## src/rtl/fsk_bit_modulator.sv

```systemverilog
`default_nettype none
`timescale 1ns/1ps
// ============================================================================
// Module      : fsk_bit_modulator
// Description : Serializes one codeword per frame, MSB first, and emits a
//               two-tone FSK square wave. Both tones are divided down inside
//               the system clock domain, so no derived clocks are used.
// Revision    : 1.0 - initial release
// ============================================================================
module fsk_bit_modulator #(
  parameter int WIDTH      = 7,
  parameter int BIT_CYCLES = 16,
  parameter int HALF0      = 4,
  parameter int HALF1      = 2
) (
  input  logic             clk,
  input  logic             reset,
  input  logic [WIDTH-1:0] din,
  input  logic             din_valid,
  output logic             din_ready,
  output logic             fsk_out,
  output logic             bit_out,
  output logic             bit_strobe,
  output logic             busy,
  output logic             frame_done
);

  localparam int BCW  = (BIT_CYCLES > 1) ? $clog2(BIT_CYCLES) : 1;
  localparam int BIW  = (WIDTH > 1) ? $clog2(WIDTH) : 1;
  localparam int HMAX = (HALF0 > HALF1) ? HALF0 : HALF1;
  // A phase counter for tones of half-period 1 still needs one bit to exist
  localparam int PHW  = (HMAX > 1) ? $clog2(HMAX) : 1;

  localparam logic [BCW-1:0] BC_LAST  = BCW'(BIT_CYCLES - 1);
  localparam logic [BIW-1:0] BI_LAST  = BIW'(WIDTH - 1);
  localparam logic [PHW-1:0] PH_LAST0 = PHW'(HALF0 - 1);
  localparam logic [PHW-1:0] PH_LAST1 = PHW'(HALF1 - 1);

  typedef enum logic [0:0] {
    S_IDLE = 1'b0,
    S_SEND = 1'b1
  } state_e;

  state_e           state_q, state_d;
  logic [WIDTH-1:0] sr_q, sr_d;
  logic [BCW-1:0]   bc_q, bc_d;
  logic [BIW-1:0]   bi_q, bi_d;
  logic [PHW-1:0]   ph_q, ph_d;
  logic             fsk_q, fsk_d;
  logic             bit_q, bit_d;
  logic             strobe_q, strobe_d;
  logic             done_q, done_d;
  logic [PHW-1:0]   ph_last;

  // Next-state logic: frame acceptance, bit sequencing and tone division
  always_comb begin
    state_d  = state_q;
    sr_d     = sr_q;
    bc_d     = bc_q;
    bi_d     = bi_q;
    ph_d     = ph_q;
    fsk_d    = fsk_q;
    bit_d    = bit_q;
    strobe_d = 1'b0;
    done_d   = 1'b0;
    ph_last  = bit_q ? PH_LAST1 : PH_LAST0;

    case (state_q)
      S_IDLE: begin
        bc_d  = '0;
        bi_d  = '0;
        ph_d  = '0;
        fsk_d = 1'b0;
        bit_d = 1'b0;
        if (din_valid) begin
          state_d  = S_SEND;
          sr_d     = din;
          bit_d    = din[WIDTH-1];
          strobe_d = 1'b1;
        end
      end

      S_SEND: begin
        // Half-period reached: flip the tone
        if (ph_q == ph_last) begin
          ph_d  = '0;
          fsk_d = ~fsk_q;
        end else begin
          ph_d = ph_q + 1'b1;
        end

        if (bc_q == BC_LAST) begin
          // Bit boundary: the phase restarts but the level carries over,
          // so a toggle landing on this edge is kept
          bc_d = '0;
          ph_d = '0;
          if (bi_q == BI_LAST) begin
            state_d = S_IDLE;
            bi_d    = '0;
            done_d  = 1'b1;
            fsk_d   = 1'b0;
            bit_d   = 1'b0;
          end else begin
            bi_d     = bi_q + 1'b1;
            sr_d     = sr_q << 1;
            bit_d    = sr_q[WIDTH-2];
            strobe_d = 1'b1;
          end
        end else begin
          bc_d = bc_q + 1'b1;
        end
      end

      default: state_d = S_IDLE;
    endcase
  end

  // State and datapath registers; reset aborts any frame in progress
  always_ff @(posedge clk) begin
    if (reset) begin
      state_q  <= S_IDLE;
      sr_q     <= '0;
      bc_q     <= '0;
      bi_q     <= '0;
      ph_q     <= '0;
      fsk_q    <= 1'b0;
      bit_q    <= 1'b0;
      strobe_q <= 1'b0;
      done_q   <= 1'b0;
    end else begin
      state_q  <= state_d;
      sr_q     <= sr_d;
      bc_q     <= bc_d;
      bi_q     <= bi_d;
      ph_q     <= ph_d;
      fsk_q    <= fsk_d;
      bit_q    <= bit_d;
      strobe_q <= strobe_d;
      done_q   <= done_d;
    end
  end

  assign din_ready  = (state_q == S_IDLE);
  assign busy       = (state_q == S_SEND);
  assign fsk_out    = fsk_q;
  assign bit_out    = bit_q;
  assign bit_strobe = strobe_q;
  assign frame_done = done_q;

endmodule
`default_nettype wire

```

## config.mk

```make
export PLATFORM = asap7
export DESIGN_NAME = fsk_bit_modulator
export DESIGN_NICKNAME = d
export VERILOG_FILES = /design/src/rtl/fsk_bit_modulator.sv
export SDC_FILE = /design/constraint.sdc
export NUM_CORES = 1
export LEC_CHECK = 0
export ABC_AREA = 1
export ABC_CLOCK_PERIOD_IN_PS = 181
export BUFFER_PORTS_ARGS = -buffer_cell BUFx2_ASAP7_75t_R
export CORE_ASPECT_RATIO = 1.2
export CORE_MARGIN = 1.5
export CORE_UTILIZATION = 56
export CORNER = BC
export DETAILED_ROUTE_END_ITERATION = 6
export PLACE_DENSITY_LB_ADDON = 0.12
export REMOVE_ABC_BUFFERS = 1
export SETUP_SLACK_MARGIN = 10.0
export SLEW_MARGIN = 20
export SYNTH_ARGS = -nofsm -noshare
export SYNTH_HDL_FRONTEND = slang
export SYNTH_SLANG_ARGS = --single-unit
```

## constraint.sdc

```tcl
# times in ps, capacitances in fF
create_clock -name clk -period 181 [get_ports clk]
set_clock_uncertainty 5 [all_clocks]
set_input_delay 9.05 -clock clk [delete_from_list [all_inputs] [get_ports clk]]
set_output_delay 9.05 -clock clk [all_outputs]
set_load 2 [all_outputs]
```

# Yosys cells after proc, flatten, opt, wreduce, memory -nomap -nowiden
# Cells that the tools add are included.
# op_classes
n_addsub	3
n_eq_ne	6
muxes	28
bitwise	3
reduce_logical	2
# ops
operator	n
2-to-1 mux 6 bit	3
one-hot mux 6 bit (2 select lines)	1
2-to-1 mux 1 bit	11
one-hot mux 1 bit (2 select lines)	4
one-hot mux 4 bit (2 select lines)	1
2-to-1 mux 2 bit	3
2-to-1 mux 3 bit	2
one-hot mux 3 bit (2 select lines)	1
adder 4 x 1 -> 4 bit, second input constant	1
equality test 4 bit, second input constant	1
2-to-1 mux 4 bit	1
inequality test 2 bit, second input constant	2
one-hot mux 2 bit (2 select lines)	1
adder 3 x 1 -> 3 bit, second input constant	1
equality test 3 bit, second input constant	1
NOT 1 bit	3
AND reduction 3 bit	1
OR reduction 3 bit	1
adder 2 x 1 -> 2 bit, second input constant	1
equality test 2 bit	1
inequality test 2 x 1 -> 1 bit, second input constant	1
# totals
reg_bits	20
input_bits	10
out_inout_bits	6
wordCells	51

# Longest topological paths before layout
# Gate-level depths: netlist of the first run.
# logic_depth
depth_word	6
mapped_depth	7
mapped_depth_nobuf	6

# Worst setup path after synthesis of the first run
# No wires, ideal clock.
# synth_timing
kind	flip-flop to flip-flop
startpoint	register state_q, in the netlist busy
endpoint	register strobe_q, in the netlist bit_strobe
setup_ps	15.4
arrival_time_ps	131.2
t_required_ps	160.6
setup_slack_ps	29.4
path_stages_with_launch	5
n_path_buf	2
synth_period_minus_slack_ps	151.6
path_cell_list	DFFHQNx1 > BUFx6f > BUFx12f > OAI21x1 > AND3x1
# synth_via
elab_chain_cells	2
# synth_lines
item	line	rtl
from (decl)	44	state_e state_q, state_d;
from (signal assigned)	131	state_q <= state_d;
NOT 1 bit (no line)	n/a	
one-hot mux 1 bit (2 select lines) *	68	case (state_q)
to (signal assigned)	138	strobe_q <= strobe_d;
to (decl)	51	logic strobe_q, strobe_d;
# Every way passes the cells marked *; elsewhere a longest branch is shown, timed or not.
# A chain may end at the register's enable or synchronous reset.

# Worst setup path after layout of the first run
# layout_timing
startpoint	register bi_q[1]
endpoint	register sr_q[0]
# layout_via
elab_chain_cells	3
# layout_lines
item	line	rtl
from (decl)	47	logic [BIW-1:0] bi_q, bi_d;
from (signal assigned)	134	bi_q <= bi_d;
equality test 3 bit	97	if (bi_q == BI_LAST) begin
inequality test 2 bit (no line)	n/a	
AND reduction 3 bit (no line)	n/a	
to (signal assigned)	132	sr_q <= sr_d;
to (decl)	45	logic [WIDTH-1:0] sr_q, sr_d;
# Every way passes these cells.

==> qor.txt, run 1 <==
Reg power frac: 55.5%
max-slew violations: 0
critical path's slowest cell: DFFHQNx1
status: finished clean
cell taking the most area after synthesis: DFFHQNx1
yosys warns: 1
xor-xnor portion of the synthesized cell area: 0%
crit start category: register
clock share of power: 21.8%
Worst Path Arrival: 186 ps
Post-route DRC: 0
# diodes: 0
Final min period: 164 ps
# clock sinks: 20
top post-synthesis cells by count: 20 x DFFHQNx1, 19 x INVx1, 12 x AOI21x1, 12 x NOR2x1
Port Buffer Count: 15
area grow syn2layout: 17.4%
# Post-CTS Setup Buffers: 0
Synth Instances: 121
Final setup viols: 0
overall routed net length: 250 um
Fin. Hold Viols: 0
DRT Pass-1 Iters: 3
fin nets: 157
Final Worst Setup Slack: 16.8 ps
H-tree levels: 1
Place WS: 21.8 ps
synthesis-stage register bit count: 20
1st-iter DRT viols: 26
post-synthesis share of cell area spent on full adders, half adders and majority gates: 0%
Clock Tree Buf Depth: 2
cts bufs inserted: 3
routability congestion estimate from global placement: 0.495
Hold WC Path Type: in -> reg
register area share after synthesis: 37.8%
power share of the combinational group: 22.7%
ratio of cells with drive above 1 in the final layout: 26.9%
cell repeated most along the worst path: AOI21x1
chip width: 7.79 um
PostCTS Resize Cnt: 0
Reg clk slew, reported paths: 24 ps
placed cell count: 175
detailed placement HPWL: 198 um
antenna viol nets, final: 0
Hold Slack: 1.73 ps
Power Total: 332 uW
Root Driver: BUFx2
P_leak: 9.78 nW
largest net degree at the start of global routing: 14
crit-path cells: NOR2x1 -> NAND2x1 -> AOI21x1 -> OAI21x1 -> AOI21x1 -> BUFx2
worst vdd ir: 8160 uV
Tot GR Track Use: 4.83%
Relative slew margins: 79.6%
hold_buf cts: 7
first-pass GRT wire length: 421 um
Worst setup EP type: register
clock latency on the worst-skew pair: 34 ps
fin crit share: 90.7%
end of the critical path: sr_q[0]
Layout Cells excl Fill: 185
Compound-Gate Fraction of Synth Area: 23.7%
Netlist cell types: 25
FP Rows: 20
most common cell in the netlist: DFFHQNx1
vias post-DR: 1049
Synth Flop Type: DFFHQNx1
RSZ-0062 raised after global routing: false
Initial Util: 60.2%
critical path peak fanout: 6
vias in the first global route: 1029
Crit Path Category: reg -> reg
top-area cell type share of the netlist area: 37.8%
die height: 8.75 um
routed vias/inst: 5.67
Reg2Reg Capture Point: sr_q[0]
DR WL/cell: 1.35 um
core box area: 25.7 um^2
r2r setup slk: 17 ps
synth top area cells: DFFHQNx1 38%, AOI21x1 9.1%, NOR2x1 6.8%, OAI21x1 6.8%, NAND3x1 6.2%
origin of the critical flop-to-flop path: bi_q[1]
Mapped Area: 15.4 um^2
boundary pin count: 16
Syn Area/Cell: 0.128 um^2
Cell Pwr Density: 18300 nW/um^2
total die area: 68.2 um^2
maxcap violations: 0
Crit. Startpoint: bi_q[1]
net switching power figure: 103 uW
Post-synth ARST share: 0%
largest family of logic cells by synthesized area: simple AND/OR/NAND/NOR gates
CTS tree: done
Least-Margin Pin Slew: 65.2 ps
Worst EP required: 203 ps
P_int: 229 uW
maximum clock frequency: 6090 MHz
Worst Reg-to-Reg Cells: 6
Switching Fraction: 30.9%
post-synthesis simple-gate area fraction: 27.6%
slowest stage delay, CP: 57 ps
total gr overflow: 0
==> layer usage <==
metal | up-vias | share of wire, % | global-route usage (%) | routed length, um
M1 | 438 | - | - | -
M2 | 553 | 34 | 8.64 | 85
M3 | 47 | 53 | 10.2 | 133
M4 | 11 | 8.0 | 2.35 | 20
M5 | 0 | 4.0 | 2.36 | 10
M6 | 0 | 0 | 0 | 0
M7 | - | 0 | 0 | 0
==> flip-flops by register name, indices dropped and copies added (netlist names) <==
name and flops:
bc_q 4, bit_out 1, frame_done 1, busy 1
bit_strobe 1, bi_q 3, ph_q 2, sr_q 6
fsk_out 1
==> how the worst min path moves through the flow <==
stage | from | end | slack (ps) | depth (start not counted)
2_1_floorplan | reset | sr_q[0] | -1 | 1
3_5_place_dp | din[0] | sr_q[0] | 26 | 3
5_1_grt | din[3] | sr_q[3] | 0.8 | 4
4_1_cts | din[2] | sr_q[2] | 2 | 4
3_3_place_gp | din[0] | sr_q[0] | 25 | 3
6_report | din[2] | sr_q[2] | 2 | 4
==> critical path: cells and delay by family, from the launching register on <==
kind                   cells  cell delay (ps)
flip-flops                 1               57
AO/OA/AOI/OAI              3               50
AND/OR/NAND/NOR            2               30
buffers and inverters      1               14
==> power groups by stage <==
| stage | clock network [mW] | logic [mW] | registers [mW] |
|---|---|---|---|
| after floorplan | 0 | 0.0513 | 0.194 |
| after global placement | 0 | 0.0715 | 0.191 |
| after detailed placement | 0 | 0.0721 | 0.191 |
| after CTS | 0.0730 | 0.0756 | 0.184 |
| after global routing | 0.0782 | 0.0787 | 0.185 |
| final | 0.0725 | 0.0753 | 0.184 |
==> final cells by class <==
type,count,area [um^2]
inverters,22,1.04
repair buffers,26,1.95
flip-flops and latches,20,5.83
fillers,143,7.54
multi-input cells,74,7.92
clock buffers,3,0.219
well taps,40,1.17
==> placed cells by master, fill, tap and decap left out, drive strengths merged, types with 2 or more instances in the layout <==
master / instances
AOI21: 12
DFFHQN: 20
AND2: 3
INV: 22
AO21: 9
NAND3: 6
BUF: 29
NAND2: 7
NOR2: 13
OR2: 2
OAI21: 9
AND3: 6
OR4: 2
==> through the flow <==
step,util [%],cell area (um^2),TNS (ps)
final,70.6,18.1,0
after global routing,70.6,18.1,0
after CTS,70.6,18.1,0
after detailed placement,67.8,17.4,0
after global placement,67.8,17.4,0
after floorplan,-,14.8,-593
==> kinds of logic (layout without fill, tap and decap cells) <==
| kind of cell | count (synthesis) | in the layout |
|---|---|---|
| AND/OR/NAND/NOR | 41 | 41 |
| AO/OA/AOI/OAI | 33 | 33 |
| buffers and inverters | 27 | 51 |
| flip-flops | 20 | 20 |
Power figures use the tool's default switching activity.
==> run 2, diff against run 1 <==
GPL_TIMING_DRIVEN = 0   (was default)
==> run 2 against run 1 <==
Against the previous run: sequential cell count did not move; cell count up 1.6%; non-clock buffer count is 2 higher; hold slack worse by 1.4 ps; fmax shrank 0.43%; clock-buffer cell count grew 1; sequential share of layout area is 0.56 points lower; total power is 6.8% higher; critical path type unchanged; critical endpoint unchanged.
==> qor.txt, run 2 (synthesized netlist as in run 1, its figures left out) <==
status: finished clean
fin crit share: 91.1%
worst vdd ir: 8040 uV
CTS tree: done
routability congestion estimate from global placement: 0.479
crit start category: register
M4 WL post-DR: 21 um
RSZ-0062 raised after global routing: false
most frequent cells in the layout: 25 x BUFx2, 19 x INVx1, 19 x DFFHQNx1, 12 x NOR2x1, 12 x AOI21x1
chip width: 7.79 um
Initial Util: 60.2%
WP buf/inv: 1
area of the multi-input gates: 7.92 um^2
crit-path cells: NOR2x1 -> NAND2x1 -> AOI21x1 -> OAI21x1 -> AOI21x1 -> BUFx2
Top reg by flops: sr_q
# diodes: 0
M2 WL: 89 um
final setup TNS: 0 ps
boundary pin count: 16
first-pass GRT wire length: 410 um
# clock sinks: 20
Root Driver: BUFx2
Port Buffer Count: 15
Crit Path Category: reg -> reg
DRT Pass-1 Iters: 2
antenna viol nets, final: 0
H-tree levels: 1
core box area: 25.7 um^2
post-route cell area: 18.5 um^2
total die area: 68.2 um^2
Power Total: 355 uW
clock latency on the worst-skew pair: 35 ps
Post-route DRC: 0
vias post-DR: 1045
cts bufs inserted: 3
routed vias/inst: 5.56
Final setup viols: 0
area grow syn2layout: 19.7%
Reg clk slew, reported paths: 26 ps
top flop regs: sr_q: 6 flops, bc_q: 4 flops, bi_q: 3 flops
Relative slew margins: 80.6%
overall routed net length: 248 um
Worst EP required: 204 ps
Final min period: 165 ps
Post-DP Area: 17.0 um^2
Worst Path Arrival: 188 ps
Layout Cells excl Fill: 188
1st-iter DRT viols: 8
Fin. Hold Viols: 0
critical path peak fanout: 6
r2r setup slk: 16 ps
max FFs per register: 6
Least-Margin Pin Slew: 61.9 ps
DR WL/cell: 1.32 um
maxcap violations: 0
cell repeated most along the worst path: AOI21x1
placed cell count: 171
Clock Tree Buf Depth: 2
P_leak: 10.1 nW
fin nets: 159
FP Rows: 20
commonest non-fill, non-tap cell in the layout: BUFx2
ratio of cells with drive above 1 in the final layout: 29.1%
layout filler cell count: 135
DR WL M3: 124 um
die height: 8.75 um
Tot GR Track Use: 4.66%
max-slew violations: 0
maximum clock frequency: 6070 MHz
CP top delay family: flip-flops
total gr overflow: 0
detailed placement HPWL: 180 um
critical path's slowest cell: DFFHQNx1
largest net degree at the start of global routing: 12
vias in the first global route: 1004
Hold WC Path Type: in -> reg
Hold Slack: 0.294 ps
Cell Pwr Density: 19200 nW/um^2
FF+latch area: 5.85 um^2
slowest stage delay, CP: 57 ps
Worst setup EP type: register
[run 2: metrics by stage]
stage	setup slack (ps)	utilization, %
2_1_floorplan	-49.5	-
3_3_place_gp	-68.1	66.4
3_5_place_dp	-68.2	66.4
4_1_cts	17.3	72.0
5_1_grt	11.6	72.0
6_report	16.1	72.0
[run 2: worst paths after layout]
| check | startpoint | end | depth (start not counted) |
|---|---|---|---|
| hold reg to reg | bc_q[3] | bc_q[3] | 1 |
| hold / removal | din[4] | sr_q[4] | 4 |
| setup reg to reg | bi_q[1] | sr_q[0] | 6 |
| setup / recovery | bi_q[1] | sr_q[0] | 6 |
[run 2: layout make-up]
cell class | instances | area share [%]
clock buffer | 4 | 1.81
inverter | 22 | 5.60
timing repair buffer | 28 | 11.8
tap | 40 | 6.31
multi-input combinational | 74 | 42.8
sequential | 20 | 31.6
[run 2: metal layers]
metal  GRT usage (%)  part of all wire, %
M2              8.54                   36
M4              1.91                  8.5
M6                 0                    0
M3              9.86                   50
M5              2.42                  4.8
M7                 0                    0
[run 2: tightest hold or removal path, delay by kind of cell]
kind | cells | cell delay (ps)
buffers and inverters | 1 | 10
AND/OR/NAND/NOR | 1 | 13
AO/OA/AOI/OAI | 2 | 21
[run 2: repair_timing]
item                                    4_1_cts  5_1_grt
resized for setup                             1        0
setup buffers                                 6        0
hold buffers                                  7        0
endpoints found under the setup margin       21        0
hold endpoints to repair                      9        0
[run 2: where the power goes]
group	internal (mW)	leakage [nW]	switching, mW
sequential	0.176	3.30	0.00801
clock	0.0358	0.217	0.0536
combinational	0.0347	6.54	0.0462
total	0.247	10.1	0.108
==> run 3, diff against run 2 <==
CORE_ASPECT_RATIO = 0.8   (was 1.2)
CTS_CLUSTER_DIAMETER = 25   (was default)
==> run 3 against run 2 <==
Against the previous run: clock power down 6.5%; wire length up 4.4%; sequential power about the same; sequential cell count unchanged; non-clock buffer count up 3; core utilization up 1.1 points; fmax down 1.4%; sequential share of layout area up 0.10 points; hold slack better by 0.68 ps.
==> qor.txt, run 3 (synthesized netlist as in run 1, its figures left out) <==
M2 WL: 110 um
1st-iter DRT viols: 4
Reg clk slew, reported paths: 29 ps
Worst EP required: 206 ps
Least-Margin Pin Slew: 63.5 ps
M4 WL post-DR: 28 um
detailed placement HPWL: 174 um
routability congestion estimate from global placement: 0.471
antenna viol nets, final: 0
placed cell count: 163
critical path's slowest cell: DFFHQNx1
Post-route DRC: 0
Fin. Hold Viols: 0
max-slew violations: 0
Worst Path Arrival: 192 ps
Hold WC Path Type: in -> reg
vias in the first global route: 982
DR WL/cell: 1.42 um
chip width: 8.87 um
overall routed net length: 259 um
routed vias/inst: 5.83
Final Util: 73.1%
fin nets: 162
Top reg by flops: sr_q
Final setup viols: 0
DR WL M3: 110 um
Initial Util: 61.3%
RSZ-0062 raised after global routing: false
crit start category: register
P_leak: 10.2 nW
DRT Pass-1 Iters: 2
ratio of cells with drive above 1 in the final layout: 30.5%
FP Rows: 16
commonest non-fill, non-tap cell in the layout: BUFx2
total die area: 68.3 um^2
post-route cell area: 18.4 um^2
boundary pin count: 16
Final Worst Setup Slack: 13.7 ps
Post-DP Area: 16.8 um^2
die height: 7.70 um
most frequent cells in the layout: 28 x BUFx2, 19 x INVx1, 19 x DFFHQNx1, 12 x NOR2x1, 12 x AOI21x1
layout filler cell count: 133
worst vdd ir: 10700 uV
# clock sinks: 20
Place WS: -67.9 ps
Clock Tree Buf Depth: 2
total gr overflow: 0
# diodes: 0
slowest stage delay, CP: 51 ps
Port Buffer Count: 15
Crit Path Category: reg -> reg
fin crit share: 92.4%
cts bufs inserted: 3
maxcap violations: 0
vias post-DR: 1066
first-pass GRT wire length: 435 um
Tot GR Track Use: 5.14%
crit-path cells: INVx1 -> NOR3x1 -> OAI21x1 -> NAND3x1 -> AOI21x1 -> BUFx2
Relative slew margins: 80.2%
Final min period: 167 ps
status: finished clean
Root Driver: BUFx2
largest net degree at the start of global routing: 13
critical path peak fanout: 7
Layout Cells excl Fill: 183
area grow syn2layout: 19.4%
Worst setup EP type: register
core box area: 25.2 um^2
maximum clock frequency: 5980 MHz
clock latency on the worst-skew pair: 36 ps
Cell Pwr Density: 19100 nW/um^2
max FFs per register: 6
Power Total: 351 uW
CTS tree: done
top flop regs: sr_q: 6 flops, bc_q: 4 flops, bi_q: 3 flops
H-tree levels: 1
-- run 3: cell count changes in the layout (fill, tap and decap cells not counted) --
cell    before  now
INVx3        2    3
BUFx4f       1    0
BUFx2       25   28
-- run 3: cell type report --
class                      instances  area [um^2]  area share, %
inverter                          22         1.04           5.62
timing repair buffer              31         2.41           13.1
clock inverter                     1       0.0729          0.396
clock buffer                       3        0.219           1.19
sequential                        20         5.85           31.7
tap                               32        0.933           5.06
multi-input combinational         74         7.92           43.0
-- run 3: timing repair --
item	CTS	global route
setup buffers	6	0
gates resized for setup	1	0
endpoints found under the setup margin	21	0
hold endpoints to repair	9	0
hold buffers	10	0
-- run 3: routing by layer --
layer | vias to the layer above | global-route usage, % | share of wire, %
M7 | - | 0 | 0
M6 | 0 | 0 | 0
M5 | 0 | 2.01 | 3.1
M4 | 14 | 2.73 | 11
M3 | 63 | 8.90 | 42
M2 | 540 | 11.6 | 42
M1 | 449 | - | -
-- run 3: path summary, 6_finish.rpt --
check                              from       to  slack, ps  depth (start not counted)
worst max register to register  bi_q[0]  sr_q[2]         14                          6
worst min-delay path             din[4]  sr_q[4]          1                          4
worst max-delay path            bi_q[0]  sr_q[2]         14                          6
worst min register to register  bc_q[3]  bc_q[3]         34                          1
-- run 3: worst max-delay path: cells and delay by family (launching register included) --
kind | cells | cell delay (ps)
compound gates | 2 | 45
simple gates | 2 | 27
buf+inv | 2 | 33
flops | 1 | 51
-- run 3: report_power, final --
group | switching (mW) | internal [mW]
clock | 0.0578 | 0.0258
combinational | 0.0479 | 0.0359
sequential | 0.00714 | 0.177
total | 0.113 | 0.238
-- run 3: through the flow --
step	setup TNS [ps]	hold slack [ps]
4_1_cts	0	0.573
6_report	0	0.976
2_1_floorplan	-593	-1.22
5_1_grt	0	0.395
3_3_place_gp	-896	25.2
3_5_place_dp	-886	25.2
